==> src/rtl/accum_sched_pkg.sv <==
// Shared types and constants for the accumulation scheduler: FSM state
// encoding, output-map field layout and the read-after-write guard window.
package accum_sched_pkg;

    typedef enum logic [1:0] {
        ST_IDLE  = 2'd0,
        ST_RUN   = 2'd1,
        ST_DRAIN = 2'd2,
        ST_DONE  = 2'd3
    } sched_state_t;

    localparam int HAZARD_WIN    = 5;
    localparam int OMAP_W        = 14;
    localparam int OMAP_ADDR_LSB = 0;
    localparam int OMAP_ADDR_W   = 10;
    localparam int OMAP_BRAM_LSB = 10;
    localparam int OMAP_BRAM_W   = 4;
    localparam int COL_W         = 4;

    typedef struct packed {
        logic [OMAP_BRAM_W-1:0] bram;
        logic [OMAP_ADDR_W-1:0] addr;
    } target_t;

    function automatic target_t omap_target(input logic [OMAP_W-1:0] omap);
        target_t t;
        t.bram = omap[OMAP_BRAM_LSB +: OMAP_BRAM_W];
        t.addr = omap[OMAP_ADDR_LSB +: OMAP_ADDR_W];
        return t;
    endfunction

endpackage

==> src/rtl/accum_scheduler_rr_arbiter.sv <==
// Round-robin arbiter: the first set request at or after ptr (wrapping modulo N)
// wins; returns a one-hot grant, its index and an any-grant flag.
module rr_arbiter
    import accum_sched_pkg::*;
#(
    parameter int N = 16
) (
    input  logic [N-1:0]     req,
    input  logic [COL_W-1:0] ptr,
    output logic [N-1:0]     grant,
    output logic [COL_W-1:0] grant_idx,
    output logic             grant_any
);

    logic [COL_W:0] cand;

    always_comb begin
        grant     = '0;
        grant_idx = '0;
        grant_any = 1'b0;
        cand      = '0;
        for (int k = 0; k < N; k++) begin
            cand = {1'b0, ptr} + (COL_W+1)'(k);
            if (cand >= (COL_W+1)'(N)) begin
                cand = cand - (COL_W+1)'(N);
            end
            if (!grant_any && req[cand[COL_W-1:0]]) begin
                grant[cand[COL_W-1:0]] = 1'b1;
                grant_idx              = cand[COL_W-1:0];
                grant_any              = 1'b1;
            end
        end
    end

endmodule

==> src/rtl/accum_scheduler.sv <==
// Job scheduler feeding column partial sums into the accumulation datapath.
// Optional read-after-write target guard enabled by defining ACCUM_SCHED_HAZARD_EN.
module accum_scheduler
    import accum_sched_pkg::*;
#(
    parameter int DW        = 16,
    parameter int NUM_COLS  = 16,
    parameter int CNT_W     = 16,
    parameter int DRAIN_CYC = 6
) (
    input  logic                       clk,
    input  logic                       rst_n,
    input  logic                       start,
    input  logic [CNT_W-1:0]           total_cnt,
    output logic                       busy,
    output logic                       done,
    input  logic [NUM_COLS-1:0]        req_valid,
    input  logic [NUM_COLS*DW-1:0]     req_data_flat,
    output logic [NUM_COLS-1:0]        req_ready,
    input  logic [NUM_COLS-1:0]        cmap,
    input  logic [NUM_COLS*OMAP_W-1:0] omap_flat,
    output logic [DW-1:0]              partial_in,
    output logic [COL_W-1:0]           col_id,
    output logic                       partial_valid,
    output logic [CNT_W-1:0]           issued_cnt,
    output sched_state_t               dbg_state
);

    localparam int DRAIN_W = (DRAIN_CYC > 1) ? $clog2(DRAIN_CYC) : 1;
    localparam logic [CNT_W-1:0]   CNT_ONE    = CNT_W'(1);
    localparam logic [DRAIN_W-1:0] DRAIN_LOAD = DRAIN_W'(DRAIN_CYC - 1);
    localparam logic [DRAIN_W-1:0] DRAIN_ONE  = DRAIN_W'(1);
    localparam logic [COL_W-1:0]   LAST_COL   = COL_W'(NUM_COLS - 1);
    localparam logic [COL_W-1:0]   COL_ONE    = COL_W'(1);

    sched_state_t         state;
    logic [CNT_W-1:0]     total_q;
    logic [COL_W-1:0]     ptr;
    logic [COL_W-1:0]     next_ptr;
    logic [DRAIN_W-1:0]   drain_cnt;
    logic [NUM_COLS-1:0]  eligible;
    logic [NUM_COLS-1:0]  grant;
    logic [COL_W-1:0]     grant_idx;
    logic                 grant_any;
    logic                 room;
    logic                 hs;

    assign dbg_state = state;

`ifdef ACCUM_SCHED_HAZARD_EN
    // Targets written during the last HAZARD_WIN cycles; a column whose
    // enabled target matches one of them must wait for the write to land.
    target_t                 hist_tgt [HAZARD_WIN];
    logic [HAZARD_WIN-1:0]   hist_vld;
    logic [NUM_COLS-1:0]     hazard;

    always_ff @(posedge clk) begin
        if (!rst_n) begin
            hist_vld <= '0;
            for (int w = 0; w < HAZARD_WIN; w++) begin
                hist_tgt[w] <= '0;
            end
        end else begin
            hist_vld    <= {hist_vld[HAZARD_WIN-2:0], hs & cmap[grant_idx]};
            hist_tgt[0] <= omap_target(omap_flat[grant_idx*OMAP_W +: OMAP_W]);
            for (int w = 1; w < HAZARD_WIN; w++) begin
                hist_tgt[w] <= hist_tgt[w-1];
            end
        end
    end

    always_comb begin
        hazard = '0;
        for (int i = 0; i < NUM_COLS; i++) begin
            for (int w = 0; w < HAZARD_WIN; w++) begin
                if (cmap[i] && hist_vld[w] &&
                    (omap_target(omap_flat[i*OMAP_W +: OMAP_W]) == hist_tgt[w])) begin
                    hazard[i] = 1'b1;
                end
            end
        end
    end

    assign eligible = req_valid & ~hazard;
`else
    logic unused_omap;
    assign unused_omap = ^omap_flat;
    assign eligible    = req_valid;
`endif

    rr_arbiter #(
        .N (NUM_COLS)
    ) u_arb (
        .req       (eligible),
        .ptr       (ptr),
        .grant     (grant),
        .grant_idx (grant_idx),
        .grant_any (grant_any)
    );

    // Handshake: column i transfers in a cycle where req_valid[i] & req_ready[i].
    // req_ready is combinational from state and current inputs, at most one bit
    // high, and only while the job still has partials left to consume.
    assign room      = (issued_cnt < total_q);
    assign req_ready = (state == ST_RUN && room && grant_any) ? grant : '0;
    assign hs        = |(req_ready & req_valid);
    assign next_ptr  = (grant_idx == LAST_COL) ? '0 : grant_idx + COL_ONE;

    always_ff @(posedge clk) begin
        if (!rst_n) begin
            state      <= ST_IDLE;
            total_q    <= '0;
            issued_cnt <= '0;
            ptr        <= '0;
            drain_cnt  <= '0;
            busy       <= 1'b0;
            done       <= 1'b0;
        end else begin
            done <= 1'b0;
            case (state)
                ST_IDLE: begin
                    if (start) begin
                        total_q    <= total_cnt;
                        issued_cnt <= '0;
                        ptr        <= '0;
                        busy       <= 1'b1;
                        if (total_cnt == '0) begin
                            state     <= ST_DRAIN;
                            drain_cnt <= DRAIN_LOAD;
                        end else begin
                            state <= ST_RUN;
                        end
                    end
                end
                ST_RUN: begin
                    if (hs) begin
                        issued_cnt <= issued_cnt + CNT_ONE;
                        ptr        <= next_ptr;
                        if (issued_cnt + CNT_ONE == total_q) begin
                            state     <= ST_DRAIN;
                            drain_cnt <= DRAIN_LOAD;
                        end
                    end
                end
                ST_DRAIN: begin
                    if (drain_cnt == '0) begin
                        state <= ST_DONE;
                        done  <= 1'b1;
                        busy  <= 1'b0;
                    end else begin
                        drain_cnt <= drain_cnt - DRAIN_ONE;
                    end
                end
                ST_DONE: begin
                    state <= ST_IDLE;
                end
                default: begin
                    state <= ST_IDLE;
                    busy  <= 1'b0;
                end
            endcase
        end
    end

    // Disabled columns are still consumed and counted, but never marked valid.
    always_ff @(posedge clk) begin
        if (!rst_n) begin
            partial_valid <= 1'b0;
            partial_in    <= '0;
            col_id        <= '0;
        end else if (hs) begin
            partial_valid <= cmap[grant_idx];
            partial_in    <= req_data_flat[grant_idx*DW +: DW];
            col_id        <= grant_idx;
        end else begin
            partial_valid <= 1'b0;
        end
    end

endmodule

==> config.mk <==
export PLATFORM = ihp-sg13g2
export DESIGN_NAME = accum_scheduler
export DESIGN_NICKNAME = d
export VERILOG_FILES = /design/src/rtl/accum_sched_pkg.sv /design/src/rtl/accum_scheduler_rr_arbiter.sv /design/src/rtl/accum_scheduler.sv
export SDC_FILE = /design/constraint.sdc
export NUM_CORES = 1
export LEC_CHECK = 0
export ABC_AREA = 1
export BUFFER_PORTS_ARGS = -buffer_cell sg13g2_buf_2
export CORE_ASPECT_RATIO = 2
export CORE_MARGIN = 20
export CORE_UTILIZATION = 40
export CTS_BUF_LIST = sg13g2_buf_4
export DETAILED_ROUTE_END_ITERATION = 16
export GPL_ROUTABILITY_DRIVEN = 0
export PLACE_DENSITY_LB_ADDON = 0.05
export SLEW_MARGIN = 15
export SYNTH_ARGS = -nofsm -noshare
export SYNTH_HDL_FRONTEND = slang
export SYNTH_SLANG_ARGS = --single-unit
==> constraint.sdc <==
create_clock -name clk -period 2.9 [get_ports clk]
set_input_delay 0.29 -clock clk [delete_from_list [all_inputs] [get_ports clk]]
set_output_delay 0.29 -clock clk [all_outputs]
set_load 0.03 [all_outputs]
==> results of run 1 <==
[layer usage]
metal,track usage,vias to the layer above,wire length (um)
Metal5,0,-,77
Metal4,0.0130,11,6810
Metal3,0.207,752,29800
Metal2,0.352,6766,33000
Metal1,-,7402,-
[timing repair]
action	4_1_cts	5_1_grt
setup buffers	137	56
setup endpoints to repair	54	62
resized for setup	279	209
pin swaps	103	128
[cell usage after synthesis]
| cell type | count | area, um^2 |
|---|---|---|
| a21o_1 | 2 | 25.4 |
| a21oi_1 | 130 | 1180 |
| a21oi_2 | 1 | 14.5 |
| a221oi_1 | 46 | 668 |
| a22oi_1 | 20 | 217 |
| and2_1 | 3 | 27.2 |
| and3_1 | 2 | 25.4 |
| buf_1 | 57 | 414 |
| buf_16 | 2 | 90.7 |
| buf_2 | 19 | 172 |
| buf_4 | 23 | 334 |
| buf_8 | 34 | 802 |
| dfrbpq_1 | 64 | 3140 |
| inv_1 | 154 | 838 |
| inv_2 | 7 | 50.8 |
| inv_4 | 7 | 76.2 |
| inv_8 | 2 | 36.3 |
| mux2_1 | 3 | 54.4 |
| nand2_1 | 394 | 2860 |
| nand2_2 | 19 | 207 |
| nand2b_1 | 45 | 408 |
| nand3_1 | 179 | 1620 |
| nand3b_1 | 12 | 152 |
| nand4_1 | 12 | 131 |
| nor2_1 | 263 | 1910 |
| nor2_2 | 15 | 163 |
| nor2b_1 | 42 | 381 |
| nor2b_2 | 6 | 76.2 |
| nor3_1 | 55 | 499 |
| nor3_2 | 4 | 65.3 |
| nor4_1 | 23 | 250 |
| o21ai_1 | 87 | 789 |
| tiehi | 1 | 7.26 |
| xnor2_1 | 14 | 203 |
| xor2_1 | 2 | 29.0 |
[cell type report]
class | instances | area share
Clock buffer | 17 | 0.00890
Multi-Input combinational cell | 1379 | 0.466
Tie cell | 64 | 0.0168
Sequential cell | 64 | 0.113
Timing Repair Buffer | 899 | 0.355
Inverter | 170 | 0.0400
[kinds of logic after synthesis]
| kind of cell | Yosys count | synth area share |
|---|---|---|
| mux | 3 | 0.00304 |
| xor+xnor | 16 | 0.0130 |
| other cells | 1 | 0.000405 |
| flops | 64 | 0.175 |
| buf+inv | 305 | 0.157 |
| simple gates | 1074 | 0.490 |
| compound gates | 286 | 0.161 |
[power groups by stage]
stage	Clock (mW)	Combinational, mW	Sequential [mW]
CTS	0.434	9.80	1.42
detailed placement	0	8.00	1.43
global route	0.466	11.9	1.43
finish	0.420	11.0	1.42
floorplan	0	5.25	1.48
global placement	0	7.94	1.43
[tightest hold or removal path, stage by stage]
cell and delay, ps:
buf_2 60, o21ai_1 80, a21oi_1 30
[worst paths after layout]
kind	endpoint	slack, ps	depth (start not counted)
max reg2reg	partial_in[2]	-470	36
min reg2reg	done	290	1
max	req_ready[15]	-510	28
min	total_q[5]	220	3
[state kept, by name, summed over array words and instances (netlist names)]
signal	flops
busy	1
col_id	4
dbg_state	2
done	1
drain_cnt	3
issued_cnt	16
partial_in	16
partial_valid	1
ptr	4
total_q	16
[metrics by stage]
stage	area, um^2	instances	setup TNS, ps	power, mW	hold slack [ps]
detailed placement	23500	2436	-9200	9.43	282
floorplan	18400	1812	0	6.73	254
finish	27700	2593	-18490	12.9	219
global route	27700	2593	-30160	13.7	188
global placement	23500	2435	-7620	9.36	274
CTS	26200	2563	-9910	11.7	203
==> results_dict.tcl, run 1 <==
set metrics [dict create \
    hold_viol 0 \
    arrival_ps 3120 \
    skew_ps 6.21 \
    yosysWarningCount 1 \
    layout_commonest_cell "buf_2" \
    drtAntennaViolNets 0 \
    drt-initial-drc-count 1069 \
    syn_to_final_growth_pct 54.7 \
    rows 78 \
    violations "max-fanout violations, negative setup slack" \
    clock_latency_ps 290 \
    fin_ws_ps -507 \
    grt_overflow 0 \
    io_pins 588 \
    crit_start "ptr[0]" \
    clk_pin_slew_worst_paths_ps 40 \
    syn_area_per_cell_um2 10.2 \
    tapCellCount 0 \
    cts_root_buf "buf_4" \
    antenna_found_initial 0 \
    worst_slew_margin_rel 0.860 \
    leakagePower_nw 1200 \
    pwr-share-clk 0.033 \
    path_buf_inv 11 \
    status "finished, violations left" \
    die_h_um 339 \
    drv_fanout 1 \
    vias_per_cell 5.76 \
    p_switching_mw 5.98 \
    cts_buffers 17 \
    r2r_start "ptr[0]" \
    diodes 0 \
    drc_errors 0 \
    core_um2 44000 \
    critical_path_required_ps 2610 \
    power.density_nw_per_um2 465 \
    place_ws_ps -389 \
    port_buffers 363 \
    cts_tree "done" \
    start_util 0.407 \
    max_freq_mhz 293 \
    fin_crit_sh 1.17 \
    hp-class "input pin to flop" \
    drive_above_1_share 0.335 \
    wire_per_inst_um 26.9 \
    final_cell_mix "buf_2 (425), buf_1 (331), nand2_1 (310)" \
    dieArea_um2 64300 \
    first_pass_iters 5 \
    grt_usage 0.139 \
    regArea_um2 3140 \
    die_x_um 190 \
    h-tree-depth 4 \
    slowest_stage "dfrbpq_2" \
    grt_pass1_vias 13900 \
    grt_max_degree 17 \
    tightestPinTransition_ps 352 \
    seq_area_frac_synth 0.175 \
    power.share.combinational 0.857 \
    syn_area_um2 17900 \
    final_core_util 0.630 \
    setup_viol 62 \
    swShare 0.464 \
    max_cap_viol_count 0 \
    synthCells 1749 \
    synth_seq_cells 64 \
    drv_slew 0 \
    cts_sinks 64 \
    p_int_mw 6.90 \
    routed-via-count 14900 \
    cp_max_fo 6 \
    rsz0062_at_grt "yes" \
    vdd_drop_max_mv 9.91 \
    n_fill_cell 2617 \
    finalCriticalPeriod_ps 3410 \
    end_kind "primary output" \
    slowest_delay_ps 230 \
    path_class "flop to primary output" \
    seqPwrFrac 0.110 \
    holdBufCountCts 0 \
    dp_hpwl_mm 57.9 \
    synthDistinctLibCells 35 \
    cts.path.max_buffers 2 \
    wirelength_mm 69.7 \
    grt_pass1_wl_mm 100 \
    start_kind "flop" \
    multi_input_area_um2 12900 \
    holdCritStartpoint "total_cnt[5]" \
    nets 3126 \
    worst_path_dominant_cell_family "simple AND/OR/NAND/NOR gates" \
]
Note: power is estimated with default switching activity, not from simulation.
==> inputs of run 2 (changes only) <==
--- a/config.mk
+++ b/config.mk
@@ -9,5 +9,4 @@
 export BUFFER_PORTS_ARGS = -buffer_cell sg13g2_buf_2
 export CORE_ASPECT_RATIO = 2
-export CORE_MARGIN = 20
 export CORE_UTILIZATION = 40
 export CTS_BUF_LIST = sg13g2_buf_4
==> constraint.sdc (replaced) <==
create_clock -name clk -period 3.3 [get_ports clk]
set_input_delay 0.165 -clock clk [delete_from_list [all_inputs] [get_ports clk]]
set_output_delay 0.165 -clock clk [all_outputs]
set_load 0.03 [all_outputs]
==> results_dict.tcl, run 2 (synthesized netlist as in run 1, its figures left out) <==
set metrics [dict create \
    regArea_um2 3140 \
    clk_pin_slew_worst_paths_ps 40 \
    metal2_length_mm 31.0 \
    reg2reg_depth 30 \
    drv_fanout 1 \
    final_area_um2 24600 \
    dp_hpwl_mm 56.2 \
    hold_viol 0 \
    slowest_delay_ps 240 \
    core_um2 44000 \
    r2r_start "ptr[1]" \
    rsz0062_at_grt "yes" \
    die_x_um 185 \
    power.density_nw_per_um2 402 \
    grt_overflow 0 \
    use_metal4 0.0154 \
    vias_per_cell 5.90 \
    layout_commonest_cell "buf_2" \
    final_cell_mix "buf_2 (415), nand2_1 (343), nor2_1 (226), buf_1 (226), nand3_1 (179)" \
    worst_slew_margin_rel 0.809 \
    grt_usage 0.138 \
    grt_pass1_vias 13300 \
    path_class "flop to primary output" \
    arrival_ps 3070 \
    diodes 0 \
    fin_crit_sh 0.982 \
    io_pins 588 \
    start_kind "flop" \
    grt_busiest_layer "Metal2" \
    wire_per_inst_um 27.3 \
    p_switching_mw 4.88 \
    hp-class "input pin to flop" \
    routed-via-count 14300 \
    max_cap_viol_count 0 \
    tightestPinTransition_ps 480 \
    nets 2951 \
    seqPwrFrac 0.127 \
    first_pass_iters 5 \
    dieArea_um2 61700 \
    setup_viol 0 \
    die_h_um 334 \
    cts_root_buf "buf_4" \
    cts_sinks 64 \
    drv_slew 0 \
    multi_input_area_um2 12500 \
    dpl_cell_area_um2 22600 \
    leakagePower_nw 1320 \
    largest_registers "issued_cnt x16, partial_in x16, total_q x16" \
    drc_errors 0 \
    wirelength_mm 66.0 \
    violations "max-fanout violations" \
    clock_latency_ps 280 \
    end_kind "primary output" \
    grt_max_degree 17 \
    vdd_drop_max_mv 16.4 \
    pwr-share-clk 0.037 \
    route.metal4.wl_mm 6.08 \
    tapCellCount 0 \
    dr_wl_metal3_mm 28.5 \
    finalCriticalPeriod_ps 3240 \
    cp_max_fo 8 \
    antenna_found_initial 0 \
    crit_top_cell "nand3_1" \
    p_int_mw 4.99 \
    r2r_setup_slack_ps 70 \
    holdBufCountCts 0 \
    h-tree-depth 4 \
    use_metal3 0.213 \
    fin_setup_tns_ps 0 \
    cp-endpoint "req_ready[15]" \
    rows 78 \
    start_util 0.407 \
    critical_path_required_ps 3130 \
    skew_ps 8.75 \
    drive_above_1_share 0.296 \
    max_freq_mhz 309 \
    grt_pass1_wl_mm 94.7 \
    drtAntennaViolNets 0 \
    crit_start "ptr[1]" \
    status "finished, violations left" \
    drt-initial-drc-count 922 \
    grt.metal2_usage 0.333 \
    cts_buffers 17 \
    total_power_mw 9.86 \
    port_buffers 363 \
    slowest_stage "nand4_1" \
    cts.path.max_buffers 2 \
    swShare 0.494 \
    r2r-end "partial_in[7]" \
    cts_tree "done" \
    n_fill_cell 2859 \
    power.share.combinational 0.836 \
    syn_to_final_growth_pct 37.1 \
]
## run 2: cell types whose count changed in the layout (fill, tap and decap cells not counted), sizes merged
cell	before	now
buf	916	741
## run 2: cell type report
class,count,area share
sequential,64,0.128
multi-input combinational,1379,0.510
timing repair buffer,724,0.292
tie,64,0.0189
clock buffer,17,0.0100
inverter,170,0.0419
## run 2: power groups by stage
stage	Clock (mW)	Combinational [mW]	Sequential, mW
5_1_grt	0.408	8.88	1.27
3_3_place_gp	0	6.77	1.26
4_1_cts	0.375	6.97	1.26
3_5_place_dp	0	6.83	1.27
6_report	0.365	8.24	1.26
2_1_floorplan	0	4.62	1.30
## run 2: worst min path at each step
| stage | slack, ps | from | to | depth (start not counted) |
|---|---|---|---|---|
| after floorplan | 250 | drain_cnt[2] | done | 1 |
| after global placement | 280 | drain_cnt[2] | done | 1 |
| after detailed placement | 280 | drain_cnt[2] | done | 1 |
| after CTS | 80 | total_cnt[7] | total_q[7] | 3 |
| after global routing | 60 | total_cnt[11] | total_q[11] | 3 |
| final | 100 | total_cnt[11] | total_q[11] | 3 |
## run 2: timing repair
item                                    in CTS  in global routing
hold endpoints to repair                     0                  0
gates resized for setup                     19                213
pin swaps                                   14                 92
endpoints found under the setup margin      23                 43
setup buffers                               25                 69
## run 2: metal layers
layer   vias up  part of all wire
Metal1     7057                 -
Metal2     6523              0.47
Metal3      662              0.43
Metal4       23             0.092
Metal5        -            0.0066
## run 2: critical path, delay by kind of cell, from the launching register on
kind                   cells  cell delay [ps]
AO/OA/AOI/OAI              1               60
buffers and inverters      9              780
flip-flops                 1              210
AND/OR/NAND/NOR           16             1740
## run 2: per-stage QoR
step | utilization | hold slack [ps] | instances | setup slack (ps)
final | 0.558 | 95.9 | 2418 | 60.8
after global routing | 0.558 | 55.7 | 2418 | -184
after CTS | 0.524 | 75.0 | 2356 | -16.4
after detailed placement | 0.513 | 276 | 2315 | -98.9
after global placement | 0.513 | 275 | 2314 | -54.8
after floorplan | - | 254 | 1812 | 631
==> inputs of run 3 (changes only) <==
- PLACE_DENSITY: not set -> 0.66
- PLACE_DENSITY_LB_ADDON: 0.05 -> not set
==> results_dict.tcl, run 3 (synthesized netlist as in run 1, its figures left out) <==
set metrics [dict create \
    cts.path.max_buffers 2 \
    syn_to_final_growth_pct 33.5 \
    fin_crit_sh 1.01 \
    drive_above_1_share 0.277 \
    rows 78 \
    dp_hpwl_mm 53.7 \
    wire_per_inst_um 26.9 \
    slowest_stage "nand4_1" \
    finalCriticalPeriod_ps 3320 \
    routed-via-count 14300 \
    n_fill_cell 2771 \
    worst_slew_margin_rel 0.842 \
    antenna_found_initial 0 \
    r2r_start "ptr[1]" \
    port_buffers 363 \
    swShare 0.517 \
    tightestPinTransition_ps 395 \
    cts_buffers 17 \
    cts_tree "done" \
    vdd_drop_max_mv 16.4 \
    drc_errors 0 \
    fin_setup_tns_ps -81.8 \
    power.density_nw_per_um2 376 \
    r2r-end "partial_in[2]" \
    reg2reg_depth 31 \
    power.share.combinational 0.819 \
    diodes 0 \
    largest_registers "issued_cnt x16, partial_in x16, total_q x16" \
    total_power_mw 8.99 \
    place_ws_ps -192 \
    p_int_mw 4.34 \
    path_class "flop to flop" \
    drv_slew 0 \
    grt_overflow 0 \
    clock_latency_ps 290 \
    seqPwrFrac 0.140 \
    tapCellCount 0 \
    layout_commonest_cell "buf_2" \
    wirelength_mm 64.1 \
    hold_viol 0 \
    start_util 0.407 \
    critical_path_required_ps 3460 \
    io_pins 588 \
    final_core_util 0.543 \
    crit_start "ptr[1]" \
    clk_pin_slew_worst_paths_ps 40 \
    max_cap_viol_count 0 \
    grt_pass1_vias 13200 \
    core_um2 44000 \
    die_x_um 185 \
    drv_fanout 1 \
    pwr-share-clk 0.042 \
    setup_viol 6 \
    cts_sinks 64 \
    status "finished, violations left" \
    die_h_um 334 \
    grt_usage 0.132 \
    final_cell_mix "buf_2 (413), nand2_1 (353), nor2_1 (233)" \
    hp-class "input pin to flop" \
    p_switching_mw 4.64 \
    grt_max_degree 17 \
    vias_per_cell 6.02 \
    leakagePower_nw 1370 \
    cts_root_buf "buf_4" \
    holdPathEnd "total_q[9]" \
    start_kind "flop" \
    dieArea_um2 61700 \
    skew_ps 8.43 \
    nets 2912 \
    hold-path-cell-count 3 \
    rsz0062_at_grt "yes" \
    r2r_setup_slack_ps -20 \
    holdCritStartpoint "total_cnt[9]" \
    violations "max-fanout violations, negative setup slack" \
    fin_ws_ps -21.0 \
    max_freq_mhz 301 \
    dp_cells 2253 \
    h-tree-depth 4 \
    slowest_delay_ps 220 \
    end_kind "flop" \
    drt-initial-drc-count 1163 \
    cp_max_fo 8 \
    first_pass_iters 5 \
    final_cells 2379 \
    drtAntennaViolNets 0 \
    arrival_ps 3480 \
    grt_pass1_wl_mm 91.5 \
]
-- run 3: cell types whose count changed in the layout (fill, tap and decap cells not counted), sizes merged --
| cell | previous run | this run |
|---|---|---|
| buf | 741 | 702 |
-- run 3: metrics by stage --
stage          hold slack [ps]  area, um^2
2_1_floorplan              254       18400
3_3_place_gp               287       21800
3_5_place_dp               299       21800
4_1_cts                   73.1       22400
5_1_grt                   45.5       23900
6_report                  91.8       23900
-- run 3: timing repair --
| action | CTS | global route |
|---|---|---|
| pin swaps | 13 | 63 |
| gates cloned | 0 | 0 |
| hold buffers | 0 | 0 |
| setup buffers | 40 | 85 |
| resized for setup | 19 | 203 |
| endpoints found under the setup margin | 33 | 45 |
-- run 3: power by group through the flow --
stage | clock network [mW] | logic (mW) | registers, mW
final | 0.376 | 7.36 | 1.26
after global routing | 0.421 | 7.95 | 1.26
after CTS | 0.389 | 6.30 | 1.26
after detailed placement | 0 | 6.17 | 1.27
after global placement | 0 | 6.09 | 1.26
after floorplan | 0 | 4.62 | 1.30
-- run 3: worst max path at each step --
stage                    endpoint  slack [ps]  cells past startpoint
global placement    partial_in[5]        -140                     25
CTS                 req_ready[15]         -20                     26
detailed placement  partial_in[5]        -190                     24
finish              partial_in[2]         -20                     31
floorplan           req_ready[15]         630                     26
global route        partial_in[7]        -240                     32
-- run 3: critical path: cells and delay by family (launching register included) --
family	cells	cell delay, ps
and+or+nand+nor	24	2260
buffers and inverters	7	740
DFF	1	210
-- run 3: area by class of cell --
| type | count | area [um^2] | area share |
|---|---|---|---|
| clock buffer | 17 | 247 | 0.0103 |
| inverter | 170 | 1060 | 0.0444 |
| multi-input combinational | 1379 | 12400 | 0.519 |
| sequential | 64 | 3140 | 0.131 |
| tie | 64 | 464 | 0.0194 |
| timing repair buffer | 685 | 6590 | 0.276 |
-- run 3: per-layer routing --
layer   up-vias  track usage  wire length, um
Metal1     6974            -                -
Metal2     6446        0.319            28500
Metal3      898        0.202            27500
Metal4       13       0.0183             7890
Metal5        -            0              143
